===== src/rtl/alu_arb_pkg.sv =====
// ----------------------------------------------------------------------------
// alu_arb_pkg
//   Shared types and constants for the ALU share arbiter.
//   - arb_state_e : arbiter FSM states (IDLE / HOLD / RESP)
//   - alu_req_t   : request bundle {op, a, b} as presented to the ALU
//   - OP_*        : function codes understood by the shared ALU
//   - NUM_REQ     : number of requesters sharing the ALU
// ----------------------------------------------------------------------------
package alu_arb_pkg;

    localparam int NUM_REQ = 2;
    localparam int OP_W    = 6;
    localparam int DATA_W  = 32;
    localparam int CNT_W   = 4;     // holds ALU_LAT-1 for ALU_LAT up to 15

    // Function codes shared with the ALU.
    localparam logic [OP_W-1:0] OP_ADDU = 6'b100001;
    localparam logic [OP_W-1:0] OP_SUBU = 6'b100011;
    localparam logic [OP_W-1:0] OP_AND  = 6'b100100;
    localparam logic [OP_W-1:0] OP_OR   = 6'b100101;
    localparam logic [OP_W-1:0] OP_XOR  = 6'b100110;
    localparam logic [OP_W-1:0] OP_MOVZ = 6'b001010;
    localparam logic [OP_W-1:0] OP_MOVN = 6'b001011;
    localparam logic [OP_W-1:0] OP_GT   = 6'b001111;

    typedef enum logic [1:0] {
        IDLE = 2'd0,
        HOLD = 2'd1,
        RESP = 2'd2
    } arb_state_e;

    typedef struct packed {
        logic [OP_W-1:0]   op;
        logic [DATA_W-1:0] a;
        logic [DATA_W-1:0] b;
    } alu_req_t;

    // Signed greater-than, matching the ALU's compare condition.
    function automatic logic signed_gt(input logic [DATA_W-1:0] a,
                                       input logic [DATA_W-1:0] b);
        return $signed(a) > $signed(b);
    endfunction

endpackage


===== src/rtl/rr_arb2.sv =====
// ----------------------------------------------------------------------------
// rr_arb2
//   Two-input round-robin grant.
//   Ports:
//     clk, rst_n : clock, asynchronous active-low reset
//     req_i      : request vector (bit0 = requester 0, bit1 = requester 1)
//     update_i   : advance the pointer when a grant is taken
//     gnt_o      : one-hot grant (combinational), zero when no request
//   A lone request always wins; on contention the pointer side wins. After a
//   grant the pointer moves to the requester that did not win.
// ----------------------------------------------------------------------------
module rr_arb2
    import alu_arb_pkg::*;
(
    input  logic               clk,
    input  logic               rst_n,
    input  logic [NUM_REQ-1:0] req_i,
    input  logic               update_i,
    output logic [NUM_REQ-1:0] gnt_o
);

    logic ptr_q;
    logic ptr_d;

    always_comb begin
        gnt_o = req_i;
        if (req_i == 2'b11) begin
            gnt_o = ptr_q ? 2'b10 : 2'b01;
        end
    end

    // Winner 0 hands priority to 1 and vice versa, so ptr_d is simply gnt_o[0].
    always_comb begin
        ptr_d = ptr_q;
        if (update_i && (gnt_o != 2'b00)) begin
            ptr_d = gnt_o[0];
        end
    end

    always_ff @(posedge clk or negedge rst_n) begin
        if (!rst_n) begin
            ptr_q <= 1'b0;
        end else begin
            ptr_q <= ptr_d;
        end
    end

endmodule


===== src/rtl/alu_share_arbiter.sv =====
// ----------------------------------------------------------------------------
// alu_share_arbiter
//   Shares one combinational 32-bit ALU between the execute stage (port 0)
//   and the branch-compare unit (port 1). One operation is in flight at a
//   time: the winner's operands are registered onto the ALU, held for
//   ALU_LAT cycles, and the result/condition are captured into a response
//   buffer that is held until the consumer takes it.
//
//   Parameters:
//     ALU_LAT : cycles operands are held before sampling the ALU (1..15)
//     ID_W    : width of the requester tag returned with the response
//
//   Ports:
//     clk, rst_n                 : clock, asynchronous active-low reset
//     req_valid / req_ready      : per-requester handshake (ready is one-hot)
//     req_op0/a0/b0, op1/a1/b1   : request operands per requester
//     alu_op / alu_a / alu_b     : registered operands driven to the ALU
//     alu_result / alu_condition : ALU outputs
//     rsp_valid / rsp_ready      : response handshake
//     rsp_result/cond/id         : captured response and owning requester
//
//   Optional build macro ALU_ARB_CMP_FAST_EN: the compare code (OP_GT) skips
//   HOLD. The condition is evaluated here from the winning operands and the
//   response is valid the cycle after the grant with rsp_result = 0.
//
//   state | meaning
//   ------+-------------------------------------------------------------
//   IDLE  | arbiter open; req_ready is the live round-robin grant
//   HOLD  | operands held on the ALU, counting down the settle time
//   RESP  | response valid and held until rsp_ready
// ----------------------------------------------------------------------------
module alu_share_arbiter
    import alu_arb_pkg::*;
#(
    parameter int ALU_LAT = 1,
    parameter int ID_W    = 1
) (
    input  logic               clk,
    input  logic               rst_n,
    input  logic [NUM_REQ-1:0] req_valid,
    output logic [NUM_REQ-1:0] req_ready,
    input  logic [OP_W-1:0]    req_op0,
    input  logic [DATA_W-1:0]  req_a0,
    input  logic [DATA_W-1:0]  req_b0,
    input  logic [OP_W-1:0]    req_op1,
    input  logic [DATA_W-1:0]  req_a1,
    input  logic [DATA_W-1:0]  req_b1,
    output logic [OP_W-1:0]    alu_op,
    output logic [DATA_W-1:0]  alu_a,
    output logic [DATA_W-1:0]  alu_b,
    input  logic [DATA_W-1:0]  alu_result,
    input  logic               alu_condition,
    output logic               rsp_valid,
    input  logic               rsp_ready,
    output logic [DATA_W-1:0]  rsp_result,
    output logic               rsp_cond,
    output logic [ID_W-1:0]    rsp_id
);

    arb_state_e        state_q, state_d;
    alu_req_t          alu_q, alu_d;
    logic [CNT_W-1:0]  cnt_q, cnt_d;
    logic [ID_W-1:0]   id_q, id_d;
    logic              rsp_valid_q, rsp_valid_d;
    logic [DATA_W-1:0] rsp_result_q, rsp_result_d;
    logic              rsp_cond_q, rsp_cond_d;
    logic [ID_W-1:0]   rsp_id_q, rsp_id_d;

    logic [NUM_REQ-1:0] arb_req;
    logic [NUM_REQ-1:0] gnt;
    logic               grant;
    alu_req_t           req0, req1, win;
    logic [ID_W-1:0]    win_id;
    logic               fast_cmp;

    assign req0 = '{op: req_op0, a: req_a0, b: req_b0};
    assign req1 = '{op: req_op1, a: req_a1, b: req_b1};

    // The arbiter only sees requests while open; holding reset keeps
    // req_ready low so no handshake can complete during reset.
    assign arb_req = ((state_q == IDLE) && rst_n) ? req_valid : '0;

    rr_arb2 u_rr_arb2 (
        .clk      (clk),
        .rst_n    (rst_n),
        .req_i    (arb_req),
        .update_i (grant),
        .gnt_o    (gnt)
    );

    assign grant     = |gnt;
    assign req_ready = gnt;
    assign win       = gnt[1] ? req1 : req0;
    assign win_id    = ID_W'(gnt[1]);

`ifdef ALU_ARB_CMP_FAST_EN
    assign fast_cmp = (win.op == OP_GT);
`else
    assign fast_cmp = 1'b0;
`endif

    always_ff @(posedge clk or negedge rst_n) begin
        if (!rst_n) begin
            state_q      <= IDLE;
            alu_q        <= '0;
            cnt_q        <= '0;
            id_q         <= '0;
            rsp_valid_q  <= 1'b0;
            rsp_result_q <= '0;
            rsp_cond_q   <= 1'b0;
            rsp_id_q     <= '0;
        end else begin
            state_q      <= state_d;
            alu_q        <= alu_d;
            cnt_q        <= cnt_d;
            id_q         <= id_d;
            rsp_valid_q  <= rsp_valid_d;
            rsp_result_q <= rsp_result_d;
            rsp_cond_q   <= rsp_cond_d;
            rsp_id_q     <= rsp_id_d;
        end
    end

    always_comb begin
        state_d = state_q;
        case (state_q)
            IDLE: begin
                if (grant) begin
                    state_d = fast_cmp ? RESP : HOLD;
                end
            end
            HOLD: begin
                if (cnt_q == '0) begin
                    state_d = RESP;
                end
            end
            RESP: begin
                if (rsp_ready) begin
                    state_d = IDLE;
                end
            end
            default: state_d = IDLE;
        endcase
    end

    // alu_q is deliberately never cleared outside reset: conditional-move and
    // compare codes leave the ALU result untouched, so the last operands must
    // stay on the ALU for the sampled value to be the prior result.
    always_comb begin
        alu_d        = alu_q;
        cnt_d        = cnt_q;
        id_d         = id_q;
        rsp_valid_d  = rsp_valid_q;
        rsp_result_d = rsp_result_q;
        rsp_cond_d   = rsp_cond_q;
        rsp_id_d     = rsp_id_q;
        case (state_q)
            IDLE: begin
                if (grant) begin
                    alu_d = win;
                    id_d  = win_id;
                    cnt_d = CNT_W'(ALU_LAT - 1);
                    if (fast_cmp) begin
                        rsp_valid_d  = 1'b1;
                        rsp_result_d = '0;
                        rsp_cond_d   = signed_gt(win.a, win.b);
                        rsp_id_d     = win_id;
                    end
                end
            end
            HOLD: begin
                if (cnt_q == '0) begin
                    rsp_valid_d  = 1'b1;
                    rsp_result_d = alu_result;
                    rsp_cond_d   = alu_condition;
                    rsp_id_d     = id_q;
                end else begin
                    cnt_d = cnt_q - CNT_W'(1);
                end
            end
            RESP: begin
                if (rsp_ready) begin
                    rsp_valid_d = 1'b0;
                end
            end
            default: ;
        endcase
    end

    assign alu_op     = alu_q.op;
    assign alu_a      = alu_q.a;
    assign alu_b      = alu_q.b;
    assign rsp_valid  = rsp_valid_q;
    assign rsp_result = rsp_result_q;
    assign rsp_cond   = rsp_cond_q;
    assign rsp_id     = rsp_id_q;

endmodule


===== config.mk =====
export PLATFORM = asap7
export DESIGN_NAME = alu_share_arbiter
export DESIGN_NICKNAME = d
export VERILOG_FILES = /design/src/rtl/alu_arb_pkg.sv /design/src/rtl/rr_arb2.sv /design/src/rtl/alu_share_arbiter.sv
export SDC_FILE = /design/constraint.sdc
export NUM_CORES = 1
export LEC_CHECK = 0
export BUFFER_PORTS_ARGS = -buffer_cell BUFx2_ASAP7_75t_R
export CORE_MARGIN = 1
export CORE_UTILIZATION = 50
export CORNER = WC
export CTS_CLUSTER_SIZE = 24
export DETAILED_ROUTE_END_ITERATION = 16
export HOLD_SLACK_MARGIN = 6.0
export PLACE_DENSITY = 0.86
export SYNTH_ARGS = -nofsm -noshare
export SYNTH_HDL_FRONTEND = slang
export SYNTH_HIERARCHICAL = 1
export SYNTH_MINIMUM_KEEP_SIZE = 0
export SYNTH_SLANG_ARGS = --single-unit

===== constraint.sdc =====
# times in ps, capacitances in fF
create_clock -name clk -period 610 [get_ports clk]
set_input_delay 61 -clock clk [delete_from_list [all_inputs] [get_ports clk]]
set_output_delay 61 -clock clk [all_outputs]
set_load 1 [all_outputs]

# Yosys cells after proc, flatten, opt, wreduce, memory -nomap -nowiden
# Index checks and enable logic that the tools add are counted.
[word_totals]
regBits = 113
out_inout_bits = 107
[classes]
n_addsub = 1
eq_ne = 7
muxes = 14
n_reduce_logical = 13
[op_table]
columns = ["op", "count"]
rows = [
  ["$mux W70", 1],
  ["$mux W2", 6],
  ["$reduce_and A3 Y1", 3],
  ["$mux W4", 2],
  ["$pmux W4 S2", 1],
  ["$ne A2 B2 Y1 const B", 3],
  ["$pmux W2 S3", 1],
  ["$reduce_bool A2 Y1", 3],
  ["$eq A2 B2 Y1 const B", 2],
  ["$logic_not A4 Y1", 1],
  ["$reduce_and A2 Y1", 2],
  ["$sub A4 B1 Y4 const B", 1],
  ["$eq A2 B1 Y1 const B", 1],
  ["$logic_and A1 B1 Y1", 2],
  ["$logic_not A2 Y1", 1],
  ["$mux W1", 2],
  ["$ne A2 B1 Y1 const B", 1],
  ["$pmux W1 S2", 1],
  ["$reduce_or A2 Y1", 1],
]

# Longest topological paths before layout
# Gate-level depths: netlist of the first run.
[depth]
word_depth = 8
ltp_mapped = 11

# Modules after synthesis
# Netlist of the first run, hierarchy kept.
[modules_own_cells]
columns = ["module", "instances", "cells_each", "area_per_inst_um2"]
rows = [
  ["alu_share_arbiter", 1, 652, 88.063],
  ["rr_arb2", 1, 8, 0.977],
]

# Worst setup path after synthesis of the first run
# No wires, ideal clock.
[synth_path]
path_kind = "reg-to-reg"
startpoint = "register state_q[1]"
endpoint = "register alu_q (netlist bit alu_b[16])"
setup_time_ps = 37.1
arrival_time_ps = 490.0
slack_ps = 82.9
stages_incl_launch_ff = 12
path_buffers = 4
period_less_slack_ps = 527.1
cell_sequence = "DFFASRHQNx1 > BUFx6f > AND2x2 > AND3x1 > INVx1 > AOI21x1 > BUFx3 > BUFx3 > BUFx2 > NAND2x1 > OA211x2 > AOI21x1"
[synth_between]
elab_chain_len = 7
[synth_lines]
columns = ["item", "line_no", "source"]
rows = [
  ["start: declaration", "alu_share_arbiter.sv:60", "arb_state_e state_q, state_d;"],
  ["start signal: assignment", "alu_share_arbiter.sv:113", "state_q <= state_d;"],
  ["$logic_not A2 Y1 *", "alu_share_arbiter.sv:81", "assign arb_req = ((state_q == IDLE) && rst_n) ? req_valid : '0;"],
  ["$logic_and A1 B1 Y1 *", "alu_share_arbiter.sv:81", ""],
  ["$mux W2 *", "alu_share_arbiter.sv:81", ""],
  ["net arb_req[1]", "alu_share_arbiter.sv:69", "logic [NUM_REQ-1:0] arb_req;"],
  ["$eq A2 B2 Y1", "rr_arb2.sv:27", "if (req_i == 2'b11) begin"],
  ["$mux W2 *", "rr_arb2.sv:27", ""],
  ["net req_ready[1]", "alu_share_arbiter.sv:41", "output logic [NUM_REQ-1:0] req_ready,"],
  ["$reduce_or A2 Y1", "alu_share_arbiter.sv:91", "assign grant = |gnt;"],
  ["$reduce_and A2 Y1 (no source line)", "--", ""],
  ["end signal: assignment", "alu_share_arbiter.sv:114", "alu_q <= alu_d;"],
  ["end: declaration", "alu_share_arbiter.sv:61", "alu_req_t alu_q, alu_d;"],
]
# Mark *: on every way through the listed nets, which the timed path passes. The rest lies on a longest branch.
# A chain may end at the register's enable or synchronous reset.

# Final worst setup path of the first run
[layout_path]
startpoint = "register state_q[1]"
endpoint = "register alu_q (netlist bit alu_a[5])"
[layout_between]
elab_chain_len = 7
[layout_lines]
columns = ["item", "line_no"]
rows = [
  ["$logic_not A2 Y1 *", "alu_share_arbiter.sv:81"],
  ["$logic_and A1 B1 Y1 *", "alu_share_arbiter.sv:81"],
  ["$mux W2 *", "alu_share_arbiter.sv:81"],
  ["net arb_req[1]", "alu_share_arbiter.sv:69"],
  ["$eq A2 B2 Y1", "rr_arb2.sv:27"],
  ["$mux W2 *", "rr_arb2.sv:27"],
  ["$reduce_or A2 Y1", "alu_share_arbiter.sv:91"],
  ["$reduce_and A2 Y1 (no source line)", "--"],
]
# Marked as above.

==> results.toml, run 1 <==
[run_status]
status = "complete, no violations"

[critical_path]
critPathSlowestCell = "DFFASRHQNx1"
r2r_start = "state_q[1]"
cp.arrival_ps = 664
cp_num_cells = 9
reg2reg_slack_ps = 29
cp_max_fo = 24
critPathKind = "reg -> reg"
r2r-end = "alu_a[5]"
cpPeakStageDelay_ps = 92
critPathLaunch = "state_q[1]"
cp_cell_sequence = "AND2x2 > AND3x1 > INVx1 > OA21x2 > OA211x2 > BUFx5 > OA211x2 > BUFx2 > AOI21x1"
ff2ff_path_depth = 9
cp-end-kind = "register"
cp.required_ps = 693
cpMostUsedCell = "OA211x2"
crit_family = "compound AO/OA/AOI/OAI gates"
setup.worst_path.start_class = "register"
setup.worst_path.end = "alu_a[5]"
crit_buf_inv = 3

[drt]
drt-initial-drc-count = 251
vias = 8402
drt-total-wl_microns = 2530
post_drt_wl_per_cell_microns = 1.91
drc = 0
antenna_left = 0
via_per_inst = 6.34
dr.pass1.iters = 4

[sta]
slew_viol_final = 0
setup_viol = 0
final_hold_viol_count = 0
setup_tns_ps = 0
layout_min_cycle_time_ps = 581
fmax_ghz = 1.72
setup_slack_ps = 29.4
fin_crit_sh = 0.952
fin_skew_ps = 8.07
worst_slew_pin_slew_ps = 284
rsz0062_at_grt = "no"
slew_headroom = 0.114

[global_routing]
grt_pass1_wl_microns = 3930
first_global_vias = 8248
grt_max_degree = 99
grt_use_total = 0.132
grt-ovfl-total = 0

[floorplanning]
io_pins = 285
core_sq_um = 176
chipHeight_microns = 15.3
initial_core_util = 0.507
die_area_sq_um = 235
rows = 49
die_w_microns = 15.3

[clock_network]
numCtsBuffers = 17
cts_sinks = 113
cts_setup_buffers = 0
clockRootBuffer = "BUFx4"
cts_tree = "built"
htreeDepth = 4
path_clk_slew_ps = 21
ctsLongestPathBuffers = 2
worstSkewPairLatency_ps = 121

[synthesis]
synth.distinct_cells = 23
netlist_area_sq_um = 89.0
synth_warnings = 33
synth-seq-cells = 113
avgSynthCellArea_sq_um = 0.135
seq_area_frac_synth = 0.481
ys.flop_type = "DFFASRHQNx1"
synthArstFlopShare = 1.00
synthCells = 660

[job]
drv_cap = 0

[hold_path]
hold_path.class = "in -> async"

[finish]
layout-drive-gt1-share = 0.474
post-route-util = 0.750
layout_common_cells = "BUFx2, INVx1, DFFASRHQNx1, TIEHIx1, AOI21x1"
nNetsFinal = 1393
mostFrequentLayoutCell = "BUFx2"
syn_to_final_growth_pct = 48.1
antennaDiodeCount = 0

[pwr]
p_per_area_nw_per_um2 = 7650
leakage_nw = 1340
irDropWorstVdd_mv = 2.54

[placed_design]
routabilityCongestion = 0.589
dp_slack_ps = 65.7
io_buffers = 284
dpl.hpwl_microns = 1670
tightest hold or removal path, cell delays in order:
cell   delay (ps)
BUFx2          21
BUFx5          32
BUFx2          62
worst min path at each step:
stage / from / end / cells past startpoint
floorplan: rst_n / alu_a[0] / 0
global placement: rst_n / alu_a[8] / 1
detailed placement: rst_n / alu_a[8] / 1
CTS: rst_n / alu_op[5] / 3
global route: rst_n / alu_a[16] / 3
finish: rst_n / alu_a[7] / 3
power breakdown:
part,switching (W),total (W),internal [W]
Combinational,0.000236,0.000456,0.000219
Sequential,0.0000545,0.000353,0.000298
Clock,0.0000711,0.000200,0.000129
flip-flops by register name, indices dropped and copies added (netlist names):
register,flops
alu_a,32
alu_b,32
rsp_result,32
alu_op,6
cnt_q,4
state_q,2
id_q,1
rsp_cond,1
rsp_id,1
rsp_valid,1
u_rr_arb2/ptr_q,1
final cells by class:
class | instances | area (sq um)
repair buffers | 473 | 35.1
well taps | 98 | 2.86
flip-flops and latches | 113 | 42.8
inverters | 182 | 7.98
clock buffers | 25 | 4.78
clock inverters | 6 | 0.496
fillers | 724 | 43.9
multi-input cells | 315 | 32.9
tie cells | 113 | 4.94
routing by layer:
layer  wire length (microns)  global-route usage  up-vias  share of wire
M3                      1270               0.279      804           0.50
M2                       725               0.261     4285           0.29
M6                         0                   0        0              0
M4                       327              0.0441      208           0.13
M7                         0                   0        -              0
M1                         -                   -     3105              -
M5                       206              0.0643        0          0.081
synthesized netlist by cell type (2+ instances only):
library cell,instances,share of area
BUFx3,10,0.0098
OAI21x1,2,0.0026
AND4x1,38,0.044
OR2x2,2,0.0020
OR3x1,5,0.0049
NAND2x1,74,0.073
BUFx12f,8,0.024
BUFx2,29,0.024
AO21x1,35,0.034
AOI21x1,75,0.098
OA211x2,71,0.093
TIEHIx1,2,0.00098
AOI211x1,2,0.0039
AND3x1,5,0.0049
INVx1,182,0.089
DFFASRHQNx1,113,0.48
through the flow:
| stage | total power, W | hold slack (ps) | instances | area (sq um) |
|---|---|---|---|---|
| floorplan | 0.000668 | 32.8 | 771 | 93.9 |
| global placement | 0.000771 | 71.2 | 1118 | 114 |
| detailed placement | 0.000780 | 71.6 | 1118 | 114 |
| CTS | 0.00100 | 10.5 | 1325 | 132 |
| global route | 0.00104 | 8.37 | 1325 | 132 |
| finish | 0.00101 | 11.2 | 1325 | 132 |
logic make-up (layout without fill, tap and decap cells):
group,Yosys count,after routing,synth area share
flip-flops,113,113,0.481
other,2,113,0.000982
AND/OR/NAND/NOR,129,129,0.136
buffers and inverters,230,686,0.148
AO/OA/AOI/OAI,186,186,0.233
what timing repair did:
| item | in CTS | in global routing |
|---|---|---|
| hold buffers | 177 | 0 |
| endpoints found under the setup margin | 1 | 33 |
| pin swaps | 0 | 0 |
| endpoints found under the hold margin | 120 | 0 |
| gates resized for setup | 0 | 4 |
(Power assumes the default switching activity.)
==> run 2: changes to the inputs <==
--- a/config.mk
+++ b/config.mk
@@ -9,8 +9,10 @@
 export CORE_MARGIN = 1
 export CORE_UTILIZATION = 50
 export CORNER = WC
+export CTS_CLUSTER_DIAMETER = 40
 export CTS_CLUSTER_SIZE = 24
 export DETAILED_ROUTE_END_ITERATION = 16
+export GPL_TIMING_DRIVEN = 0
 export HOLD_SLACK_MARGIN = 6.0
 export PLACE_DENSITY = 0.86
 export SYNTH_ARGS = -nofsm -noshare
==> results.toml, run 2 (synthesized netlist as in run 1, its figures left out) <==
[drt]
via_per_inst = 6.26
drt-total-wl_microns = 2620
post_drt_wl_per_cell_microns = 1.92
antenna_left = 0
vias = 8556
drc = 0
drt-initial-drc-count = 144
dr.pass1.iters = 4

[global_routing]
grt-ovfl-total = 0
grt_pass1_wl_microns = 4070
grt_use_total = 0.138
grt_max_degree = 50
first_global_vias = 8455

[floorplanning]
core_sq_um = 176
die_w_microns = 15.3
die_area_sq_um = 235
initial_core_util = 0.507
rows = 49
io_pins = 285
chipHeight_microns = 15.3

[critical_path]
critPathKind = "reg -> reg"
reg2reg_slack_ps = 19
r2r_start = "state_q[1]"
cp-end-kind = "register"
cp_max_fo = 10
r2r-end = "alu_b[5]"
ff2ff_path_depth = 12
cp.arrival_ps = 677
critPathLaunch = "state_q[1]"
setup.worst_path.start_class = "register"
cp.required_ps = 696

[pwr]
irDropWorstVdd_mv = 2.58
power_frac_clock = 0.190
p_sw_frac = 0.352
combPwrFrac = 0.484
p_seq_frac = 0.326
intPower_w = 0.000695
p_switching_w = 0.000377
p_per_area_nw_per_um2 = 7840
leakage_nw = 1490
finalPower_w = 0.00107

[sta]
holdWs_ps = 10.3
slew_headroom = 0.383
fin_crit_sh = 0.969
setup_viol = 0
fin_skew_ps = 10.9
final_hold_viol_count = 0
rsz0062_at_grt = "no"
slew_viol_final = 0
worst_slew_pin_slew_ps = 198
layout_min_cycle_time_ps = 591
setup_tns_ps = 0
fmax_ghz = 1.69

[clock_network]
cts_sinks = 113
htreeDepth = 4
path_clk_slew_ps = 21
cts_tree = "built"
ctsLongestPathBuffers = 2
worstSkewPairLatency_ps = 126
clockRootBuffer = "BUFx4"
numCtsBuffers = 17

[finish]
antennaDiodeCount = 0
nNetsFinal = 1434
final_area_sq_um = 137
layout_common_cells = "BUFx2, INVx1, DFFASRHQNx1, TIEHIx1, AOI21x1"
post-route-util = 0.779
mostFrequentLayoutCell = "BUFx2"
layout-drive-gt1-share = 0.491
syn_to_final_growth_pct = 53.7

[hold_path]
worstHoldEndpoint = "rsp_result[28]"
hold_path.class = "in -> reg"
hold_depth = 4
hold_start = "alu_result[28]"

[placed_design]
io_buffers = 284
routabilityCongestion = 0.598
postPlaceCellArea_sq_um = 118
dpl.hpwl_microns = 1830

[run_status]
status = "complete, no violations"

[job]
drv_cap = 0
[run 2: cell types whose count changed in the layout (fill, tap and decap cells not counted), sizes merged]
cell | previous run | this run
BUF | 498 | 541
INV | 188 | 187
[run 2: area by class of cell]
class | instances | area, sq um
plain buffers | 48 | 5.35
clock buffers | 27 | 4.96
clock inverters | 5 | 0.437
fillers | 705 | 38.9
inverters | 182 | 7.96
multi-input cells | 315 | 32.9
flip-flops and latches | 113 | 42.8
well taps | 98 | 2.86
tie cells | 113 | 4.94
repair buffers | 466 | 34.6
[run 2: repair_timing]
item                                    in CTS  in global routing
hold endpoints to repair                   135                  1
hold buffers                               178                  1
setup buffers                                0                  1
resized for setup                            0                  5
endpoints found under the setup margin       0                 18
[run 2: per-stage QoR]
| stage | instances | setup slack, ps |
|---|---|---|
| 5_1_grt | 1367 | 1.35 |
| 4_1_cts | 1365 | 4.42 |
| 2_1_floorplan | 771 | 82.9 |
| 3_5_place_dp | 1155 | -7.64 |
| 6_report | 1367 | 18.8 |
| 3_3_place_gp | 1153 | -306 |
[run 2: how the worst max path moves through the flow]
stage,end
2_1_floorplan,alu_b[16]
3_3_place_gp,alu_b[30]
3_5_place_dp,alu_b[26]
4_1_cts,alu_b[23]
5_1_grt,alu_b[19]
6_report,alu_b[5]
[run 2: power by group through the flow]
stage	Clock [W]	Combinational (W)	Sequential, W
after floorplan	0	0.000322	0.000346
after global placement	0	0.000463	0.000352
after detailed placement	0	0.000470	0.000353
after CTS	0.000205	0.000511	0.000350
after global routing	0.000211	0.000543	0.000355
final	0.000204	0.000519	0.000350
[run 2: routing by layer]
layer  global-route usage  vias up  routed length (microns)
M1                      -     3188                        -
M7                      0        -                        0
M6                      0        0                        1
M5                 0.0659        2                      222
M2                  0.273     4373                      748
M4                 0.0484      206                      345
M3                  0.290      787                     1300
[run 2: worst max-delay path, cell delays in order, from the launching register on]
cell,delay (ps)
DFFASRHQNx1,92
BUFx6f,41
AND2x2,46
AND3x1,39
INVx1,24
AOI21x1,20
BUFx3,48
OA211x2,59
BUFx12f,37
BUFx12f,32
OA211x2,53
BUFx2,32
AOI21x1,20
==> run 3: changes to the inputs <==
--- a/config.mk
+++ b/config.mk
@@ -7,16 +7,13 @@
 export LEC_CHECK = 0
 export BUFFER_PORTS_ARGS = -buffer_cell BUFx2_ASAP7_75t_R
 export CORE_MARGIN = 1
-export CORE_UTILIZATION = 50
+export CORE_UTILIZATION = 49
 export CORNER = WC
 export CTS_CLUSTER_DIAMETER = 40
 export CTS_CLUSTER_SIZE = 24
 export DETAILED_ROUTE_END_ITERATION = 16
-export GPL_TIMING_DRIVEN = 0
 export HOLD_SLACK_MARGIN = 6.0
-export PLACE_DENSITY = 0.86
+export PLACE_DENSITY = 0.87
 export SYNTH_ARGS = -nofsm -noshare
 export SYNTH_HDL_FRONTEND = slang
-export SYNTH_HIERARCHICAL = 1
-export SYNTH_MINIMUM_KEEP_SIZE = 0
 export SYNTH_SLANG_ARGS = --single-unit
==> results.toml, run 3 <==
[run_status]
status = "complete, no violations"

[floorplanning]
io_pins = 285
rows = 46
die_area_sq_um = 215
core_sq_um = 156
die_w_microns = 14.6
chipHeight_microns = 14.6
initial_core_util = 0.501

[pwr]
intPower_w = 0.000715
leakage_nw = 1230
irDropWorstVdd_mv = 3.37
power_frac_clock = 0.188
p_switching_w = 0.000318
p_per_area_nw_per_um2 = 8270
p_sw_frac = 0.308
combPwrFrac = 0.494
p_seq_frac = 0.318

[synthesis]
synth_top_area_share = 0.547
synth_warnings = 1
synth_common_cells = "DFFASRHQNx1, INVx1, AO21x1"
synth.distinct_cells = 29
synthCells = 505
synth_top_area_cell = "DFFASRHQNx1"
ys.flop_type = "DFFASRHQNx1"
synthArstFlopShare = 1.00
synth-seq-cells = 113
seq_area_frac_synth = 0.547
avgSynthCellArea_sq_um = 0.155
netlist_area_sq_um = 78.4
post-synth-top-count-cell = "DFFASRHQNx1"
synth_area_leaders = "DFFASRHQNx1, AO22x1, AO21x1"

[sta]
fin_skew_ps = 6.88
worst_slew_pin_slew_ps = 251
final_hold_viol_count = 0
fin_crit_sh = 0.953
rsz0062_at_grt = "no"
fmax_ghz = 1.72
setup_viol = 0
holdWs_ps = 13.3
setup_tns_ps = 0
setup_slack_ps = 28.9
layout_min_cycle_time_ps = 581
slew_headroom = 0.216
slew_viol_final = 0

[finish]
multiInputGateArea_sq_um = 26.0
antennaDiodeCount = 0
layout-drive-gt1-share = 0.577
n_fill_cell = 631
fin_cells = 1231
mostFrequentLayoutCell = "BUFx2"
layout_common_cells = "BUFx2, DFFASRHQNx1, TIEHIx1"
register_area_sq_um = 42.8
final_area_sq_um = 125
nNetsFinal = 1307
syn_to_final_growth_pct = 59.5

[placed_design]
dp_slack_ps = 143
placed_cells = 965
postPlaceCellArea_sq_um = 103
io_buffers = 284
routabilityCongestion = 0.572
dpl.hpwl_microns = 1440

[global_routing]
grt_max_degree = 82
grt_use_total = 0.128
grt_pass1_wl_microns = 3470
first_global_vias = 7234
grt-ovfl-total = 0

[clock_network]
numCtsBuffers = 17
worstSkewPairLatency_ps = 120
cts_tree = "built"
clockRootBuffer = "BUFx4"
htreeDepth = 4
ctsLongestPathBuffers = 2
cts_sinks = 113
path_clk_slew_ps = 20
cts_setup_buffers = 0

[drt]
m4_length_microns = 380
post_drt_wl_per_cell_microns = 1.91
drt-total-wl_microns = 2360
antenna_left = 0
via_per_inst = 6.09
dr.pass1.iters = 4
drc = 0
m2Wirelength_microns = 670
vias = 7498
route.m3.wl_microns = 1120
drt-initial-drc-count = 203

[critical_path]
reg2reg_slack_ps = 111
cp.required_ps = 549
cp_max_fo = 71
r2r-end = "alu_a[29]"
cp.arrival_ps = 520
setup.worst_path.start_class = "register"
cp-end-kind = "output pin"
ff2ff_path_depth = 6
critPathKind = "reg -> out"
r2r_start = "state_q[1]"

[job]
drv_cap = 0

[hold_path]
hold_path.class = "in -> async"
## run 3: area by class of cell
| type | instances | area share |
|---|---|---|
| sequential | 113 | 0.343 |
| timing repair buffer | 525 | 0.307 |
| multi-input combinational | 246 | 0.208 |
| inverter | 113 | 0.0407 |
| tie | 113 | 0.0395 |
| clock buffer | 26 | 0.0386 |
| tap | 92 | 0.0215 |
| clock inverter | 3 | 0.00175 |
## run 3: stage by stage
stage	util	power, W
after global routing	0.800	0.00107
after detailed placement	0.657	0.000748
after global placement	0.657	0.000742
after floorplan	-	0.000643
final	0.800	0.00103
after CTS	0.782	0.00101
## run 3: worst max-delay path by stage
stage                    start              to  slack, ps  cells past startpoint
floorplan             cnt_q[2]  rsp_result[23]        252                      6
global placement    state_q[1]    req_ready[0]        145                      4
detailed placement  state_q[1]    req_ready[0]        143                      4
CTS                 state_q[1]    req_ready[0]         14                      4
global route        state_q[1]    req_ready[1]          7                      4
finish              state_q[1]    req_ready[1]         29                      4
## run 3: critical path, cell delays in order (launching register included)
cell and delay [ps]:
DFFASRHQNx1 116, AND3x4 60, NAND3x2 59, INVx4 76, BUFx2 65
## run 3: metal layers
| layer | global-route usage | part of all wire |
|---|---|---|
| M7 | 0 | 0 |
| M6 | 0 | 0 |
| M5 | 0.0642 | 0.081 |
| M4 | 0.0689 | 0.16 |
| M3 | 0.244 | 0.47 |
| M2 | 0.260 | 0.28 |
## run 3: logic make-up after synthesis
group                  synth area share
other                          0.000558
AND/OR/NAND/NOR                  0.0746
buffers and inverters             0.121
XOR/XNOR                        0.00205
flip-flops                        0.547
AO/OA/AOI/OAI                     0.255
## run 3: repair_timing
item / CTS / global route
hold buffers: 200 / 37
endpoints found under the hold margin: 110 / 26
endpoints found under the setup margin: 0 / 1
gates resized for setup: 0 / 1
## run 3: power by group through the flow
stage | Clock, W | Sequential [W] | Combinational, W
floorplan | 0 | 0.000327 | 0.000316
global route | 0.000202 | 0.000332 | 0.000535
global placement | 0 | 0.000329 | 0.000413
finish | 0.000195 | 0.000329 | 0.000511
CTS | 0.000195 | 0.000327 | 0.000488
detailed placement | 0 | 0.000331 | 0.000417
